This run uses the ASAP7 PDK with modified .lib files. The gates' delay, capacitance and power values were changed, so the results differ from those of the original ASAP7. The other PDK files (.lef, .gds, wire RC) are unchanged.

===== src/rtl/softmax_seq_ctrl_if.sv =====
// Control/status bundle between the softmax sequencer and its host/datapath.
// master drives run control; slave is the sequencer itself.
interface softmax_seq_ctrl_if #(
    parameter int ADDR_W = 10
);
    logic              start;
    logic [ADDR_W:0]   vec_len;
    logic              hold;
    logic              abort;
    logic              rd_en;
    logic [ADDR_W-1:0] address;
    logic [1:0]        phase;
    logic              acc_clr;
    logic              dv;
    logic              dv_first;
    logic              dv_last;
    logic [1:0]        dv_phase;
    logic              busy;
    logic              done;

    modport master (
        output start, vec_len, hold, abort,
        input  rd_en, address, phase, acc_clr,
        input  dv, dv_first, dv_last, dv_phase, busy, done
    );

    modport slave (
        input  start, vec_len, hold, abort,
        output rd_en, address, phase, acc_clr,
        output dv, dv_first, dv_last, dv_phase, busy, done
    );
endinterface


===== src/rtl/softmax_seq_ctrl.sv =====
// Softmax sequencer: three bounded read passes (MAX, SUM, NORM) with
// per-pass accumulator clear and a read-latency-aligned tag pipe.
module softmax_seq_ctrl #(
    parameter int ADDR_W = 10,
    parameter int RD_LAT = 2
) (
    input logic               clock,
    input logic               reset,
    softmax_seq_ctrl_if.slave sif
);
    localparam int LEN_W = ADDR_W + 1;
    localparam int CNT_W = (RD_LAT > 1) ? $clog2(RD_LAT) : 1;
    localparam logic [LEN_W-1:0] MAX_LEN = {1'b1, {ADDR_W{1'b0}}};
    localparam logic [CNT_W-1:0] CNT_END = CNT_W'(RD_LAT - 1);

    typedef enum logic [3:0] {
        S_IDLE, S_CLR1, S_MAX,  S_DRN1,
        S_CLR2, S_SUM,  S_DRN2, S_CLR3,
        S_NORM, S_DRN3, S_DONE
    } state_t;

    state_t r_state;
    state_t w_next;

    logic [LEN_W-1:0]  r_len;
    logic [ADDR_W-1:0] r_addr;
    logic [CNT_W-1:0]  r_cnt;
    // tag layout: {valid, first, last, phase[1:0]}
    logic [4:0]        r_pipe [RD_LAT];

    logic [LEN_W-1:0]  w_len_in;
    logic              w_act;
    logic              w_hold;
    logic              w_abort;
    logic              w_issue;
    logic              w_clr;
    logic              w_drn;
    logic              w_first;
    logic              w_last;
    logic              w_drn_end;
    logic              w_rd;
    logic              w_dv;
    logic [1:0]        w_phase;
    logic [4:0]        w_tag;

    assign w_act     = (r_state != S_IDLE);
    assign w_hold    = sif.hold & w_act;
    assign w_abort   = sif.abort & w_act;
    assign w_len_in  = (sif.vec_len > MAX_LEN) ? MAX_LEN : sif.vec_len;
    assign w_issue   = (r_state == S_MAX) || (r_state == S_SUM) ||
                       (r_state == S_NORM);
    assign w_clr     = (r_state == S_CLR1) || (r_state == S_CLR2) ||
                       (r_state == S_CLR3);
    assign w_drn     = (r_state == S_DRN1) || (r_state == S_DRN2) ||
                       (r_state == S_DRN3);
    assign w_first   = (r_addr == '0);
    assign w_last    = ({1'b0, r_addr} == (r_len - LEN_W'(1)));
    assign w_drn_end = (r_cnt == CNT_END);
    assign w_rd      = w_issue & ~w_hold;
    assign w_tag     = {w_rd, w_rd & w_first, w_rd & w_last, w_phase};
    assign w_dv      = r_pipe[RD_LAT-1][4] & ~w_hold;

    always_comb begin
        w_phase = 2'd0;
        unique case (r_state)
            S_CLR1, S_MAX, S_DRN1:  w_phase = 2'd1;
            S_CLR2, S_SUM, S_DRN2:  w_phase = 2'd2;
            S_CLR3, S_NORM, S_DRN3: w_phase = 2'd3;
            default:                w_phase = 2'd0;
        endcase
    end

    always_ff @(posedge clock or negedge reset) begin
        if (!reset) r_state <= S_IDLE;
        else        r_state <= w_next;
    end

    always_comb begin
        w_next = r_state;
        if (w_abort) begin
            w_next = S_IDLE;
        end else if (r_state == S_IDLE) begin
            if (sif.start)
                w_next = (w_len_in == '0) ? S_DONE : S_CLR1;
        end else if (!w_hold) begin
            unique case (r_state)
                S_CLR1:  w_next = S_MAX;
                S_MAX:   if (w_last) w_next = S_DRN1;
                S_DRN1:  if (w_drn_end) w_next = S_CLR2;
                S_CLR2:  w_next = S_SUM;
                S_SUM:   if (w_last) w_next = S_DRN2;
                S_DRN2:  if (w_drn_end) w_next = S_CLR3;
                S_CLR3:  w_next = S_NORM;
                S_NORM:  if (w_last) w_next = S_DRN3;
                S_DRN3:  if (w_drn_end) w_next = S_DONE;
                S_DONE:  w_next = S_IDLE;
                default: w_next = S_IDLE;
            endcase
        end
    end

    always_ff @(posedge clock or negedge reset) begin
        if (!reset) begin
            r_len  <= '0;
            r_addr <= '0;
            r_cnt  <= '0;
            for (int i = 0; i < RD_LAT; i++) r_pipe[i] <= '0;
        end else if (w_abort) begin
            r_addr <= '0;
            r_cnt  <= '0;
            for (int i = 0; i < RD_LAT; i++) r_pipe[i] <= '0;
        end else if (!w_hold) begin
            if ((r_state == S_IDLE) && sif.start)
                r_len <= w_len_in;
            // natural wrap covers the full 2**ADDR_W length
            if (w_issue)
                r_addr <= r_addr + ADDR_W'(1);
            if (w_drn) begin
                r_cnt <= w_drn_end ? '0 : r_cnt + CNT_W'(1);
                if (w_drn_end) r_addr <= '0;
            end
            r_pipe[0] <= w_tag;
            for (int i = 1; i < RD_LAT; i++) r_pipe[i] <= r_pipe[i-1];
        end
    end

    assign sif.rd_en    = w_rd;
    assign sif.address  = r_addr;
    assign sif.phase    = w_phase;
    assign sif.acc_clr  = w_clr & ~w_hold;
    assign sif.dv       = w_dv;
    assign sif.dv_first = r_pipe[RD_LAT-1][3] & w_dv;
    assign sif.dv_last  = r_pipe[RD_LAT-1][2] & w_dv;
    assign sif.dv_phase = r_pipe[RD_LAT-1][1:0];
    assign sif.busy     = w_act & ~((r_state == S_DONE) & ~w_hold);
    assign sif.done     = (r_state == S_DONE) & ~w_hold & ~sif.abort;
endmodule


===== src/flat_wrapper.sv =====
// flat-port wrapper written by rule: the top's interface ports become plain ports
module softmax_seq_ctrl_flat 
#(
    parameter int ADDR_W = 10,
    parameter int RD_LAT = 2
)
  (clock, reset, sif_start, sif_vec_len, sif_hold, sif_abort, sif_rd_en, sif_address, sif_phase, sif_acc_clr, sif_dv, sif_dv_first, sif_dv_last, sif_dv_phase, sif_busy, sif_done);
  softmax_seq_ctrl_if #(.ADDR_W(ADDR_W)) sif_i ();
  input logic clock;
  input logic reset;
  input wire logic [$bits(sif_i.start)-1:0] sif_start;
  input wire logic [$bits(sif_i.vec_len)-1:0] sif_vec_len;
  input wire logic [$bits(sif_i.hold)-1:0] sif_hold;
  input wire logic [$bits(sif_i.abort)-1:0] sif_abort;
  output wire logic [$bits(sif_i.rd_en)-1:0] sif_rd_en;
  output wire logic [$bits(sif_i.address)-1:0] sif_address;
  output wire logic [$bits(sif_i.phase)-1:0] sif_phase;
  output wire logic [$bits(sif_i.acc_clr)-1:0] sif_acc_clr;
  output wire logic [$bits(sif_i.dv)-1:0] sif_dv;
  output wire logic [$bits(sif_i.dv_first)-1:0] sif_dv_first;
  output wire logic [$bits(sif_i.dv_last)-1:0] sif_dv_last;
  output wire logic [$bits(sif_i.dv_phase)-1:0] sif_dv_phase;
  output wire logic [$bits(sif_i.busy)-1:0] sif_busy;
  output wire logic [$bits(sif_i.done)-1:0] sif_done;
  assign sif_i.start = sif_start;
  assign sif_i.vec_len = sif_vec_len;
  assign sif_i.hold = sif_hold;
  assign sif_i.abort = sif_abort;
  assign sif_rd_en = sif_i.rd_en;
  assign sif_address = sif_i.address;
  assign sif_phase = sif_i.phase;
  assign sif_acc_clr = sif_i.acc_clr;
  assign sif_dv = sif_i.dv;
  assign sif_dv_first = sif_i.dv_first;
  assign sif_dv_last = sif_i.dv_last;
  assign sif_dv_phase = sif_i.dv_phase;
  assign sif_busy = sif_i.busy;
  assign sif_done = sif_i.done;
  softmax_seq_ctrl #(.ADDR_W(ADDR_W), .RD_LAT(RD_LAT)) u_core (.clock(clock), .reset(reset), .sif(sif_i));
endmodule

===== config.mk =====
export PLATFORM = asap7
export DESIGN_NAME = softmax_seq_ctrl_flat
export DESIGN_NICKNAME = d
export VERILOG_FILES = /design/src/rtl/softmax_seq_ctrl_if.sv /design/src/rtl/softmax_seq_ctrl.sv /design/src/flat_wrapper.sv
export SDC_FILE = /design/constraint.sdc
export NUM_CORES = 1
export LEC_CHECK = 0
export BC_NLDM_LIB_FILES = /design/modified/asap7sc7p5t_AO_RVT_FF_nldm_211120.lib /design/modified/asap7sc7p5t_INVBUF_RVT_FF_nldm_220122.lib /design/modified/asap7sc7p5t_OA_RVT_FF_nldm_211120.lib /design/modified/asap7sc7p5t_SIMPLE_RVT_FF_nldm_211120.lib /design/modified/asap7sc7p5t_SEQ_RVT_FF_nldm_220123.lib
export BUFFER_PORTS_ARGS = -buffer_cell BUFx3_ASAP7_75t_R
export CAP_MARGIN = 40
export CORE_AREA = 0.5 0.5 10 10.2
export CORNER = BC
export DETAILED_ROUTE_END_ITERATION = 7
export DIE_AREA = 0 0 10.5 10.7
export PLACE_DENSITY = 0.58
export SYNTH_ARGS = -nofsm -noshare
export SYNTH_HDL_FRONTEND = slang
export SYNTH_SLANG_ARGS = --single-unit

===== constraint.sdc =====
# times in ps, capacitances in fF
create_clock -name clock -period 450 [get_ports clock]
set_input_delay 90 -clock clock [delete_from_list [all_inputs] [get_ports clock]]
set_output_delay 90 -clock clock [all_outputs]
set_load 1 [all_outputs]

===== asap7_excerpts/config.mk =====
# Some lines of asap7/config.mk
# The design's config.mk overrides what is set with ?=.
export DONT_USE_CELLS          = *x1p*_ASAP7* *xp*_ASAP7*
export DONT_USE_CELLS          += SDF* ICG*
export IO_PLACER_H             ?= M4
export IO_PLACER_V             ?= M5
export MIN_ROUTING_LAYER       ?= M2
export MIN_CLK_ROUTING_LAYER   ?= M4
export MAX_ROUTING_LAYER       ?= M7

===== asap7_excerpts/tech.lef =====
# Some lines of asap7/lef/asap7_tech_1x_201209.lef
LAYER M1
  TYPE ROUTING ;
  DIRECTION VERTICAL ;
  PITCH 0.036 ;
  WIDTH 0.018 ;
END M1
LAYER M2
  TYPE ROUTING ;
  DIRECTION HORIZONTAL ;
  WIDTH 0.018 ;
  PITCH 0.045 0.036 ;
END M2
LAYER M3
  TYPE ROUTING ;
  DIRECTION VERTICAL ;
  PITCH 0.036 ;
  WIDTH 0.018 ;
END M3
LAYER M4
  TYPE ROUTING ;
  DIRECTION HORIZONTAL ;
  PITCH 0.048 ;
  WIDTH 0.024 ;
END M4
LAYER M5
  TYPE ROUTING ;
  DIRECTION VERTICAL ;
  PITCH 0.048 ;
  WIDTH 0.024 ;
END M5
LAYER M6
  TYPE ROUTING ;
  DIRECTION HORIZONTAL ;
  PITCH 0.064 ;
  WIDTH 0.032 ;
END M6
LAYER M7
  TYPE ROUTING ;
  DIRECTION VERTICAL ;
  PITCH 0.064 ;
  WIDTH 0.032 ;
  TYPE ROUTING ;
  DIRECTION VERTICAL ;
END M7
# Some lines of asap7/lef/asap7sc7p5t_28_R_1x_220121a.lef
SITE asap7sc7p5t
  CLASS CORE ;
  SIZE 0.054 BY 0.270 ;
END asap7sc7p5t

===== asap7_excerpts/setRC.tcl =====
# Some lines of asap7/setRC.tcl
# kohm/um and fF/um, for estimates until the routed wires are extracted.
set_layer_rc -layer M2 -resistance 4.62311E-02 -capacitance 1.84542E-01
set_layer_rc -layer M3 -resistance 3.63251E-02 -capacitance 1.53955E-01
set_layer_rc -layer M4 -resistance 2.03083E-02 -capacitance 1.89434E-01
set_layer_rc -layer M5 -resistance 1.93005E-02 -capacitance 1.71593E-01
set_layer_rc -layer M6 -resistance 1.18619E-02 -capacitance 1.76146E-01
set_layer_rc -layer M7 -resistance 1.25311E-02 -capacitance 1.47030E-01
set_wire_rc -signal -resistance 3.23151E-02 -capacitance 1.73323E-01
set_wire_rc -clock -resistance 5.13971E-02 -capacitance 1.44549E-01

===== asap7_excerpts/modified/cells.lib =====
/* Modified .lib (not the original ASAP7 values) */
/* Excerpt of the modified library that the flow read. Cells: for some kinds of gate, the type with
   the most total area after synthesis (run 1). Some cells of the worst setup path after synthesis
   (run 1) are included. Some of that path's arcs have their delay table, with only the index points
   near the path's slews and loads. Of an arc's conditions, only those that set its delay on the
   path are kept. Further tables are examples, with their first few index points only. Units and
   nominal conditions, the same in each file, are given once. Everything else is left out. */
/* /design/modified/asap7sc7p5t_AO_RVT_FF_nldm_211120.lib (modified) */
library (asap7sc7p5t_AO_RVT_FF_nldm_211120) {
  delay_model : table_lookup;
  capacitive_load_unit (1,ff);
  leakage_power_unit : "1pW";
  time_unit : "1ps";
  voltage_unit : "1V";
  input_threshold_pct_fall : 50;
  input_threshold_pct_rise : 50;
  nom_voltage : 0.77;
  output_threshold_pct_fall : 50;
  output_threshold_pct_rise : 50;
  slew_lower_threshold_pct_fall : 10;
  slew_lower_threshold_pct_rise : 10;
  slew_upper_threshold_pct_fall : 90;
  slew_upper_threshold_pct_rise : 90;
  lu_table_template (delay_template_7x7_x1) {
    variable_1 : input_net_transition;
    variable_2 : total_output_net_capacitance;
  }
  cell (AO21x1_ASAP7_75t_R) {
    area : 0.08748;
    leakage_power () {
      value : 103.339;
    }
    pin (Y) {
      direction : output;
      function : "(A1 * A2) + (B)";
      timing () {
        related_pin : "A1";
        timing_sense : positive_unate;
        timing_type : combinational;
        cell_rise (delay_template_7x7_x1) {
          index_1 ("5, 10, 20");
          index_2 ("0.72, 1.44");
          values ( \
            "12.7977, 15.1586", \
            "13.709, 16.0737", \
            "15.2177, 17.6257" \
          );
        }
      }
    }
    pin (A1) {
      direction : input;
      capacitance : 0.725409;
    }
    pin (A2) {
      direction : input;
      capacitance : 0.741982;
    }
    pin (B) {
      direction : input;
      capacitance : 0.742322;
    }
  }
}
/* /design/modified/asap7sc7p5t_INVBUF_RVT_FF_nldm_220122.lib (modified) */
library (asap7sc7p5t_INVBUF_RVT_FF_nldm_211120) {
  lu_table_template (delay_template_7x7_x1) {
    variable_1 : input_net_transition;
    variable_2 : total_output_net_capacitance;
  }
  cell (BUFx2_ASAP7_75t_R) {
    area : 0.0729;
    leakage_power () {
      value : 98.2858;
    }
    pin (Y) {
      direction : output;
      function : "A";
      timing () {
        related_pin : "A";
        timing_sense : positive_unate;
        timing_type : combinational;
        cell_rise (delay_template_7x7_x1) {
          index_1 ("5, 10");
          index_2 ("1.44, 2.88, 5.76");
          values ( \
            "22.9711, 27.111, 34.452", \
            "25.7312, 29.8606, 37.206" \
          );
        }
      }
    }
    pin (A) {
      direction : input;
      capacitance : 0.588583;
    }
  }
  cell (INVx1_ASAP7_75t_R) {
    area : 0.04374;
    leakage_power () {
      value : 31.6377;
    }
    pin (Y) {
      direction : output;
      function : "!A";
      timing () {
        related_pin : "A";
        timing_sense : negative_unate;
        timing_type : combinational;
        cell_rise (delay_template_7x7_x1) {
          index_1 ("5, 10, 20");
          index_2 ("0.72, 1.44");
          values ( \
            "7.72209, 10.6583", \
            "9.9196, 13.1586", \
            "13.0295, 17.3319" \
          );
        }
      }
    }
    pin (A) {
      direction : input;
      capacitance : 0.820459;
    }
  }
}
/* /design/modified/asap7sc7p5t_OA_RVT_FF_nldm_211120.lib (modified) */
library (asap7sc7p5t_OA_RVT_FF_nldm_211120) {
  lu_table_template (delay_template_7x7_x1) {
    variable_1 : input_net_transition;
    variable_2 : total_output_net_capacitance;
  }
  cell (OA21x2_ASAP7_75t_R) {
    area : 0.10206;
    leakage_power () {
      value : 215.475;
    }
    pin (Y) {
      direction : output;
      function : "(A1 * B) + (A2 * B)";
      timing () {
        related_pin : "A2";
        timing_sense : positive_unate;
        timing_type : combinational;
        cell_fall (delay_template_7x7_x1) {
          index_1 ("20, 40");
          index_2 ("1.44, 2.88, 5.76, 11.52");
          values ( \
            "22.5651, 25.1576, 29.5147, 37.1668", \
            "27.537, 30.2376, 34.7002, 42.4738" \
          );
        }
      }
    }
    pin (A1) {
      direction : input;
      capacitance : 0.797681;
    }
    pin (A2) {
      direction : input;
      capacitance : 0.836552;
    }
    pin (B) {
      direction : input;
      capacitance : 0.820854;
    }
  }
}
/* /design/modified/asap7sc7p5t_SIMPLE_RVT_FF_nldm_211120.lib (modified) */
library (asap7sc7p5t_SIMPLE_RVT_FF_nldm_250407) {
  lu_table_template (delay_template_7x7) {
    variable_1 : input_net_transition;
    variable_2 : total_output_net_capacitance;
  }
  power_lut_template (power_template_7x7) {
    variable_1 : input_transition_time;
    variable_2 : total_output_net_capacitance;
  }
  cell (AND3x1_ASAP7_75t_R) {
    area : 0.08748;
    cell_leakage_power : 72.865;
    leakage_power () {
      value : 72.865;
    }
    pin (Y) {
      direction : output;
      function : "(A * B * C)";
      internal_power () {
        related_pin : "C";
        rise_power (power_template_7x7) {
          index_1 ("5, 10, 20");
          index_2 ("0.72, 1.44, 2.88");
          values ( \
            "0.325912, 0.334763, 0.345443", \
            "0.316302, 0.325058, 0.335771", \
            "0.307386, 0.313114, 0.322657" \
          );
        }
      }
    }
    pin (A) {
      direction : input;
      capacitance : 0.816653;
    }
    pin (B) {
      direction : input;
      capacitance : 0.765559;
    }
    pin (C) {
      direction : input;
      capacitance : 0.806771;
    }
  }
  cell (AND4x1_ASAP7_75t_R) {
    area : 0.10206;
    pin (Y) {
      direction : output;
      function : "(A * B * C * D)";
      timing () {
        related_pin : "A";
        timing_sense : positive_unate;
        timing_type : combinational;
        cell_rise (delay_template_7x7) {
          index_1 ("40, 80");
          index_2 ("2.88, 5.76, 11.52");
          values ( \
            "35.8266, 44.7173, 60.9441", \
            "41.4488, 50.3285, 66.9249" \
          );
        }
      }
    }
    pin (A) {
      direction : input;
      capacitance : 0.821987;
    }
    pin (B) {
      direction : input;
      capacitance : 0.767324;
    }
    pin (C) {
      direction : input;
      capacitance : 0.765139;
    }
    pin (D) {
      direction : input;
      capacitance : 0.78757;
    }
  }
  cell (NAND2x1_ASAP7_75t_R) {
    area : 0.08748;
    cell_leakage_power : 105.153;
    leakage_power () {
      value : 105.153;
    }
    pin (Y) {
      direction : output;
      function : "(!A) + (!B)";
      timing () {
        related_pin : "A";
        timing_sense : negative_unate;
        timing_type : combinational;
        cell_rise (delay_template_7x7) {
          index_1 ("5, 10, 20");
          index_2 ("0.72, 1.44, 2.88");
          values ( \
            "13.416, 16.88, 23.6133", \
            "16.2516, 19.7362, 26.5154", \
            "21.2691, 25.4153, 32.4617" \
          );
        }
      }
    }
    pin (A) {
      direction : input;
      capacitance : 1.23004;
    }
    pin (B) {
      direction : input;
      capacitance : 1.23183;
    }
  }
  cell (NOR2x1_ASAP7_75t_R) {
    area : 0.08748;
    cell_leakage_power : 63.3046;
    leakage_power () {
      value : 63.3046;
    }
    pin (Y) {
      direction : output;
      function : "(!A * !B)";
      timing () {
        related_pin : "A";
        timing_sense : negative_unate;
        timing_type : combinational;
        cell_rise (delay_template_7x7) {
          index_1 ("5, 10");
          index_2 ("0.72, 1.44");
          values ( \
            "12.5619, 16.0593", \
            "14.8183, 18.4274" \
          );
        }
      }
    }
    pin (A) {
      direction : input;
      capacitance : 1.15481;
    }
    pin (B) {
      direction : input;
      capacitance : 1.17044;
    }
  }
  cell (OR3x1_ASAP7_75t_R) {
    area : 0.08748;
    cell_leakage_power : 127.412;
    leakage_power () {
      value : 127.412;
    }
    pin (Y) {
      direction : output;
      function : "(A) + (B) + (C)";
    }
    pin (A) {
      direction : input;
      capacitance : 0.607936;
    }
    pin (B) {
      direction : input;
      capacitance : 0.570264;
    }
    pin (C) {
      direction : input;
      capacitance : 0.601029;
    }
  }
  cell (OR5x1_ASAP7_75t_R) {
    area : 0.11664;
    pin (Y) {
      direction : output;
      function : "(A) + (B) + (C) + (D) + (E)";
      timing () {
        related_pin : "E";
        timing_sense : positive_unate;
        timing_type : combinational;
        cell_fall (delay_template_7x7) {
          index_1 ("10, 20");
          index_2 ("0.72, 1.44, 2.88, 5.76");
          values ( \
            "57.2487, 62.8546, 71.9923, 87.0275", \
            "59.823, 65.4334, 74.5582, 89.571" \
          );
        }
      }
    }
    pin (A) {
      direction : input;
      capacitance : 0.527626;
    }
    pin (B) {
      direction : input;
      capacitance : 0.485905;
    }
    pin (C) {
      direction : input;
      capacitance : 0.484041;
    }
    pin (D) {
      direction : input;
      capacitance : 0.484418;
    }
    pin (E) {
      direction : input;
      capacitance : 0.522334;
    }
  }
  cell (TIEHIx1_ASAP7_75t_R) {
    area : 0.04374;
    cell_leakage_power : 1.51348;
    leakage_power () {
      value : 1.51348;
    }
    pin (H) {
      direction : output;
      function : "1";
    }
  }
  cell (XNOR2x2_ASAP7_75t_R) {
    area : 0.16038;
    cell_leakage_power : 162.083;
    leakage_power () {
      value : 162.083;
    }
    pin (Y) {
      direction : output;
      function : "(A * B) + (!A * !B)";
      timing () {
        related_pin : "A";
        timing_sense : negative_unate;
        timing_type : combinational;
        when : "!B";
        cell_fall (delay_template_7x7) {
          index_1 ("20, 40, 80, 160");
          index_2 ("1.44, 2.88");
          values ( \
            "29.0804, 31.7228", \
            "32.4188, 35.0616", \
            "37.0031, 39.6403", \
            "43.0811, 45.7283" \
          );
        }
      }
      internal_power () {
        related_pin : "B";
        rise_power (power_template_7x7) {
          index_1 ("5, 10");
          index_2 ("1.44, 2.88, 5.76");
          values ( \
            "1.05063, 1.06721, 1.08128", \
            "1.0406, 1.05618, 1.07112" \
          );
        }
      }
    }
    pin (A) {
      direction : input;
      capacitance : 1.28787;
    }
    pin (B) {
      direction : input;
      capacitance : 1.20706;
    }
  }
}
/* /design/modified/asap7sc7p5t_SEQ_RVT_FF_nldm_220123.lib (modified) */
library (asap7sc7p5t_SEQ_RVT_FF_nldm_220123) {
  lu_table_template (delay_template_7x7) {
    variable_1 : input_net_transition;
    variable_2 : total_output_net_capacitance;
  }
  power_lut_template (passive_power_template_7x1) {
    variable_1 : input_transition_time;
  }
  cell (DFFASRHQNx1_ASAP7_75t_R) {
    area : 0.37908;
    leakage_power () {
      value : 169.697;
    }
    pin (QN) {
      direction : output;
      function : "IQN";
      timing () {
        related_pin : "CLK";
        timing_sense : non_unate;
        timing_type : rising_edge;
        cell_rise (delay_template_7x7) {
          index_1 ("5, 10");
          index_2 ("2.88, 5.76, 11.52");
          values ( \
            "89.8325, 108.608, 140.546", \
            "92.7968, 111.568, 143.578" \
          );
        }
      }
    }
    pin (CLK) {
      direction : input;
      capacitance : 0.654098;
      internal_power () {
        when : "(!D * !RESETN * !SETN * !QN)";
        rise_power (passive_power_template_7x1) {
          index_1 ("5, 10, 20");
          values ( \
            "0.364605, 0.359329, 0.354219" \
          );
        }
      }
    }
    pin (D) {
      direction : input;
      capacitance : 0.810458;
    }
    pin (RESETN) {
      direction : input;
      capacitance : 1.04378;
    }
    pin (SETN) {
      direction : input;
      capacitance : 1.5138;
    }
    ff (IQN,IQNN) {
      clear : "!SETN";
      clocked_on : "CLK";
      next_state : "!D";
      preset : "!RESETN";
    }
  }
}

Results with the modified .lib:
### Use of the excerpt's cells after synthesis (run 1)

Cells by type:

| library cell | count | total area (µm²) |
|---|---|---|
| DFFASRHQNx1 | 36 | 13.647 |
| XNOR2x2 | 15 | 2.406 |
| AND3x1 | 19 | 1.662 |
| INVx1 | 34 | 1.487 |
| AO21x1 | 16 | 1.400 |
| NOR2x1 | 13 | 1.137 |
| OA21x2 | 11 | 1.123 |
| OR3x1 | 11 | 0.962 |
| BUFx2 | 13 | 0.948 |
| AND4x1 | 9 | 0.919 |
| NAND2x1 | 8 | 0.700 |
| OR5x1 | 4 | 0.467 |
| TIEHIx1 | 1 | 0.044 |
| types not in the excerpt (20) | 72 | 8.777 |
| total | 262 | 35.677 |

### Worst setup path after synthesis (run 1), arc by arc

Ideal clock, no wire load.

| start of the path | value |
|---|---|
| path kind | register to register |
| launch clock arrival | 0.0 ps |

Arcs:

| library cell | arc | transitions | input slew (ps) | output load (fF) | arc delay (ps) | output arrival (ps) |
|---|---|---|---|---|---|---|
| DFFASRHQNx1 | CLK to QN | rise to rise | 0.0 | 5.13 | 101.5 | 101.5 |
| AND4x1 | A to Y | rise to rise | 78.1 | 6.38 | 51.8 | 153.4 |
| XNOR2x2 | A to Y | rise to fall | 45.8 | 0.57 | 31.5 | 184.9 |
| OR4x1 | B to Y | fall to fall | 7.4 | 0.61 | 42.0 | 226.9 |
| OR4x1 | A to Y | fall to fall | 16.9 | 2.00 | 51.9 | 278.8 |
| OA21x2 | A2 to Y | fall to fall | 29.1 | 3.93 | 29.1 | 307.9 |
| OR5x1 | E to Y | fall to fall | 15.5 | 1.78 | 66.4 | 374.3 |
| OAI21x1 | B to Y | fall to rise | 30.7 | 0.81 | 9.6 | 383.9 |

| end of the path | value |
|---|---|
| data arrival time | 383.9 ps |
| required time | 418.9 ps |
| setup slack | 35.0 ps |

Results with the modified .lib:
==> results.cfg, run 1 <==
[critical_path]
cp-end-kind = primary output
arrival_ps = 366
cp_cell_sequence = NAND2x1 -> NOR2x1 -> AND2x2 -> NOR2x2 -> NOR2x1 -> BUFx3
crit_cells = 6
critPathKind = flip-flop to primary output
crit_fanout = 3
cp-start-kind = flip-flop
crit_buf_inv = 1
ff2ff_path_depth = 7
endpoint = sif_rd_en
crit_top_cell = NOR2x1
timing.rr.end = u_core.r_state[2]$_DFFE_PN0P_
max_stage_delay_ps = 111
rrSetupSlack_ps = 9
crit_family = simple AND/OR/NAND/NOR gates
r2r_start = u_core.r_len[1]$_DFFE_PN0P_
required_ps = 360
crit_start = u_core.r_state[1]$_DFFE_PN0P_
slowest_stage = DFFASRHQNx1

[routing]
drt-total-wl_um = 690
firstDrtPassIters = 4
vias = 2656
antenna_left = 0
routedWlPerCell_um = 1.62
initialDrtViolationCount = 84
vias_per_cell = 6.23
post-route-drc-count = 0

[die]
pin_count = 37
core_area_um2 = 89.3
die_w_um = 10.5
start_util_pct = 40.0
die-area_um2 = 112
row_count = 35
dieHeight_um = 10.7

[synthesis]
synth_cells = 262
yosys.area.top_type = DFFASRHQNx1
synth_area_leaders = DFFASRHQNx1 38%, XNOR2x2 6.7%, AND3x1 4.7%
ys_ff_latch = 36
synth-async-reset-ratio_pct = 100
yosysWarnings = 1
syn_area_um2 = 35.7
synth.most_common_cell = DFFASRHQNx1
synth_common_cells = 36 x DFFASRHQNx1, 34 x INVx1, 19 x AND3x1
yosysTopAreaCellShare_pct = 38.3
ys_seq_area_share_pct = 38.3
avgSynthCellArea_um2 = 0.136
synthFlopType = DFFASRHQNx1
ys_types = 33

[clock_tree]
htree_levels = 2
cts_made_buffers = 5
clk_latency_ps = 78
root_buffer = BUFx2
clkTransAtPathRegs_ps = 52
cts_tree = done
numClockSinks = 36
ctsLongestPathBuffers = 2

[sta]
tightest_slew_ps = 179
finalWorstSetupSlack_ps = -6.13
finalSetupViolCount = 1
period_minus_slack_ps = 456
rsz0062_at_grt = yes
skew_ps = 6.79
hold-worst-slack_ps = 10.7
timing.final.crit_share_pct = 101
fmax_ghz = 2.19
maxSlewViolCount = 0
slew_headroom_pct = 44.1
hold_viol_final = 0

[global_route]
grt_max_degree = 37
grt_pass1_wl_mm = 1.13
first_global_vias = 2441
grt_overflow = 0
grtUsageTotal_pct = 7.91

[place]
place_hpwl_um = 522
io_buffers = 36
gp_congestion = 0.518
dp_cells = 400
place_ws_ps = 13.0
place_area_um2 = 42.2

[final_layout]
seq_area_um2 = 13.6
multi_input_area_um2 = 18.9
final_area_um2 = 44.8
drive_above_1_share_pct = 37.6
diodes = 0
instances_no_fill = 426
syn_to_final_growth_pct = 25.7
fill_cells = 497
fin_nets = 372

[min_path]
holdCritPathClass = input pin to flip-flop
min_from = sif_vec_len[6]

[power]
vdd_drop_max_mv = 3.59
p_leak_nw = 30.6
power.density_nw_per_um2 = 17200

[outcome]
violations = negative setup slack
status = finished with violations

[job]
drv_cap = 0
## cells by family (layout without fill, tap and decap cells)
family                    count (synthesis)  in the layout  share of synthesized area, %
buffers and inverters                    55            114                          9.15
AOI/OAI and AO/OA                        60             60                          18.9
other                                     1             36                         0.123
and+or+nand+nor                          89             89                          24.2
xor gates and xnor gates                 21             21                          9.44
DFF                                      36             36                          38.3
## metal layers
layer,GRT usage (%),wire length (µm),up-vias
M1,-,-,1044
M2,19.5,293,1469
M3,15.5,332,118
M4,1.81,46,25
M5,1.79,17,0
M6,0,0,0
M7,0,0,-
## cells in the final DEF (no fill, tap or decap), types with 2 or more instances in the layout
master	synthesis	final
AND2x2	10	10
AND3x1	19	19
AND4x1	9	8
AO21x1	16	15
AO221x1	2	2
AO22x1	5	5
AO32x1	3	3
AOI21x1	4	4
BUFx2	13	5
BUFx3	2	67
BUFx6f	2	6
DFFASRHQNx1	36	36
INVx1	34	34
NAND2x1	8	7
NAND3x1	3	3
NOR2x1	13	12
OA211x2	2	2
OA21x2	11	11
OAI21x1	9	9
OAI22x1	7	7
OR2x2	4	4
OR3x1	11	11
OR4x1	6	6
OR5x1	4	4
TIEHIx1	1	36
XNOR2x2	15	15
XOR2x2	6	6
## registers in the layout, indices dropped and copies added, names as in the netlist
name and cells:
u_core.r_len 11, u_core.r_pipe 8, u_core.sif.dv_phase 2, u_core.sif.address 10, u_core.r_state 4, u_core.r_cnt 1
## final cells by class
type / instances / area share (%)
Clock buffer: 7 / 1.46
Tap cell: 70 / 4.55
Tie cell: 36 / 3.51
Timing Repair Buffer: 71 / 14.4
Sequential cell: 36 / 30.4
Multi-Input combinational cell: 170 / 42.1
Inverter: 36 / 3.61
## how the worst min path moves through the flow
stage / endpoint / slack [ps] / depth (start not counted)
6_report: u_core.r_len[6]$_DFFE_PN0P_ / 11 / 2
5_1_grt: u_core.r_len[6]$_DFFE_PN0P_ / 8 / 2
4_1_cts: u_core.r_len[6]$_DFFE_PN0P_ / 11 / 2
3_5_place_dp: u_core.r_pipe[3]$_DFFE_PN0P_ / 74 / 1
3_3_place_gp: u_core.r_pipe[2]$_DFFE_PN0P_ / 74 / 1
2_1_floorplan: u_core.r_cnt$_DFFE_PN0P_ / 57 / 0
## timing repair
item / in CTS / in global routing
gates resized for setup: 5 / 6
hold buffers: 0 / 0
pin swaps: 4 / 7
setup buffers: 14 / 6
hold endpoints to repair: 0 / 0
setup endpoints to repair: 7 / 5
## power by group
group | internal, W | leakage [nW] | switching [W]
Clock | 0.0000288 | 0.541 | 0.0000490
Sequential | 0.000154 | 3.36 | 0.0000492
Combinational | 0.000259 | 26.7 | 0.000230
Total | 0.000442 | 30.6 | 0.000328
## stage by stage
step                total power (W)  setup TNS (ps)  util [%]
finish                     0.000770           -6.13      50.2
global route               0.000796           -16.9      50.2
CTS                        0.000757           -2.87      49.5
detailed placement         0.000652               0      47.2
global placement           0.000651               0      47.2
floorplan                  0.000596               0         -
(Power assumes the default switching activity.)
==> run 2: changes to the inputs <==
--- a/config.mk
+++ b/config.mk
@@ -12,7 +12,7 @@
 export CORNER = BC
 export DETAILED_ROUTE_END_ITERATION = 7
 export DIE_AREA = 0 0 10.5 10.7
-export PLACE_DENSITY = 0.58
+export PLACE_DENSITY = 0.64
 export SYNTH_ARGS = -nofsm -noshare
 export SYNTH_HDL_FRONTEND = slang
 export SYNTH_SLANG_ARGS = --single-unit
Results with the modified .lib:
==> results.cfg, run 2 (synthesized netlist as in run 1, its figures left out) <==
[power]
power.density_nw_per_um2 = 17300
p_sw_share_pct = 43.3
pwr-share-seq_pct = 26.0
vdd_drop_max_mv = 3.66
p_total_w = 0.000785
p_switching_w = 0.000340
p_clk_share_pct = 8.5
internal_power_w = 0.000445
combinationalPowerShare_pct = 65.5
p_leak_nw = 31.3

[routing]
drt-total-wl_um = 720
routedWlPerCell_um = 1.66
post-route-drc-count = 0
vias = 2730
antenna_left = 0
initialDrtViolationCount = 78
vias_per_cell = 6.30
firstDrtPassIters = 4

[sta]
skew_ps = 6.90
period_minus_slack_ps = 463
hold_viol_final = 0
hold-worst-slack_ps = 9.66
fmax_ghz = 2.16
finalWorstSetupSlack_ps = -13.0
tightest_slew_ps = 184
rsz0062_at_grt = yes
maxSlewViolCount = 0
timing.final.crit_share_pct = 103
slew_headroom_pct = 42.4
finalSetupViolCount = 4

[clock_tree]
clk_latency_ps = 77
root_buffer = BUFx2
clkTransAtPathRegs_ps = 54
numClockSinks = 36
postCtsHoldBufs = 0
cts_made_buffers = 5
cts_tree = done
ctsLongestPathBuffers = 2
htree_levels = 2

[critical_path]
cp-start-kind = flip-flop
crit_fanout = 4
critPathKind = flip-flop to primary output
arrival_ps = 373
required_ps = 360
cp-end-kind = primary output
ff2ff_path_depth = 7

[job]
drv_cap = 0

[global_route]
grt_max_degree = 37
grt_overflow = 0
grtUsageTotal_pct = 7.87
first_global_vias = 2464
grt_pass1_wl_mm = 1.13

[place]
dp_cells = 399
io_buffers = 36
place_hpwl_um = 526
place_ws_ps = 16.9
place_area_um2 = 42.1
gp_congestion = 0.528

[outcome]
violations = negative setup slack
status = finished with violations

[min_path]
holdCritPathClass = input pin to flip-flop
holdPathStages = 2

[final_layout]
largest_register = u_core.r_len
syn_to_final_growth_pct = 27.4
mostFrequentLayoutCells = 74 x BUFx3, 36 x DFFASRHQNx1, 36 x TIEHIx1
largest_register_ffs = 11
fin_nets = 379
fill_cells = 496
final_area_um2 = 45.4
drive_above_1_share_pct = 39.9
diodes = 0
layout_commonest_cell = BUFx3
instances_no_fill = 433

[die]
die-area_um2 = 112
core_area_um2 = 89.3
row_count = 35
pin_count = 37
dieHeight_um = 10.7
die_w_um = 10.5
start_util_pct = 40.0
run 2: worst max-delay path: stages, from the launching register on:
cell,delay (ps)
DFFASRHQNx1,105
BUFx3,39
NAND2x2,21
OR3x1,55
AO21x2,30
NOR2x1,16
BUFx3,29
run 2: metrics by stage:
| step | utilization (%) | setup TNS (ps) |
|---|---|---|
| after floorplan | - | 0 |
| after global routing | 50.9 | -96.0 |
| after CTS | 49.4 | -34.1 |
| final | 50.9 | -39.0 |
| after global placement | 47.1 | 0 |
| after detailed placement | 47.1 | 0 |
run 2: cell type report:
| class | instances | area [µm²] | share of cell area [%] |
|---|---|---|---|
| tie | 36 | 1.57 | 3.46 |
| clock inverter | 2 | 0.146 | 0.321 |
| sequential | 36 | 13.6 | 30.0 |
| tap | 70 | 2.04 | 4.49 |
| inverter | 36 | 1.65 | 3.63 |
| multi-input combinational | 170 | 19.0 | 41.9 |
| clock buffer | 5 | 0.365 | 0.802 |
| timing repair buffer | 78 | 6.98 | 15.4 |
run 2: final timing paths:
kind                                               start                                 to  slack, ps
setup / recovery           u_core.r_state[2]$_DFFE_PN0P_                        sif_dv_last        -13
hold / removal                            sif_vec_len[2]        u_core.r_len[2]$_DFFE_PN0P_         10
setup reg to reg             u_core.r_len[1]$_DFFE_PN0P_      u_core.r_state[2]$_DFFE_PN0P_          8
hold reg to reg             u_core.r_pipe[8]$_DFFE_PN0P_       u_core.r_pipe[3]$_DFFE_PN0P_         65
max in group asynchronous                          reset  u_core.sif.address[6]$_DFFE_PN0P_        388
min in group asynchronous                          reset      u_core.r_state[3]$_DFFE_PN0P_         13
run 2: timing repair:
action / in CTS / in global routing
resized for setup: 7 / 5
setup endpoints to repair: 6 / 8
pin swaps: 3 / 12
endpoints found under the hold margin: 0 / 0
setup buffers: 14 / 13
gates cloned: 0 / 1
run 2: layer usage:
metal | wire length [µm] | part of all wire, % | global-route usage (%)
M2 | 286 | 40 | 18.6
M3 | 367 | 51 | 16.3
M4 | 50 | 6.9 | 1.48
M5 | 16 | 2.2 | 1.87
M6 | 0 | 0 | 0
M7 | 0 | 0 | 0
run 2: power groups by stage:
stage	registers [W]	logic [W]	clock network [W]
final	0.000204	0.000514	0.0000670
after global routing	0.000208	0.000531	0.0000714
after CTS	0.000204	0.000473	0.0000682
after detailed placement	0.000208	0.000442	0
after global placement	0.000208	0.000439	0
after floorplan	0.000194	0.000402	0
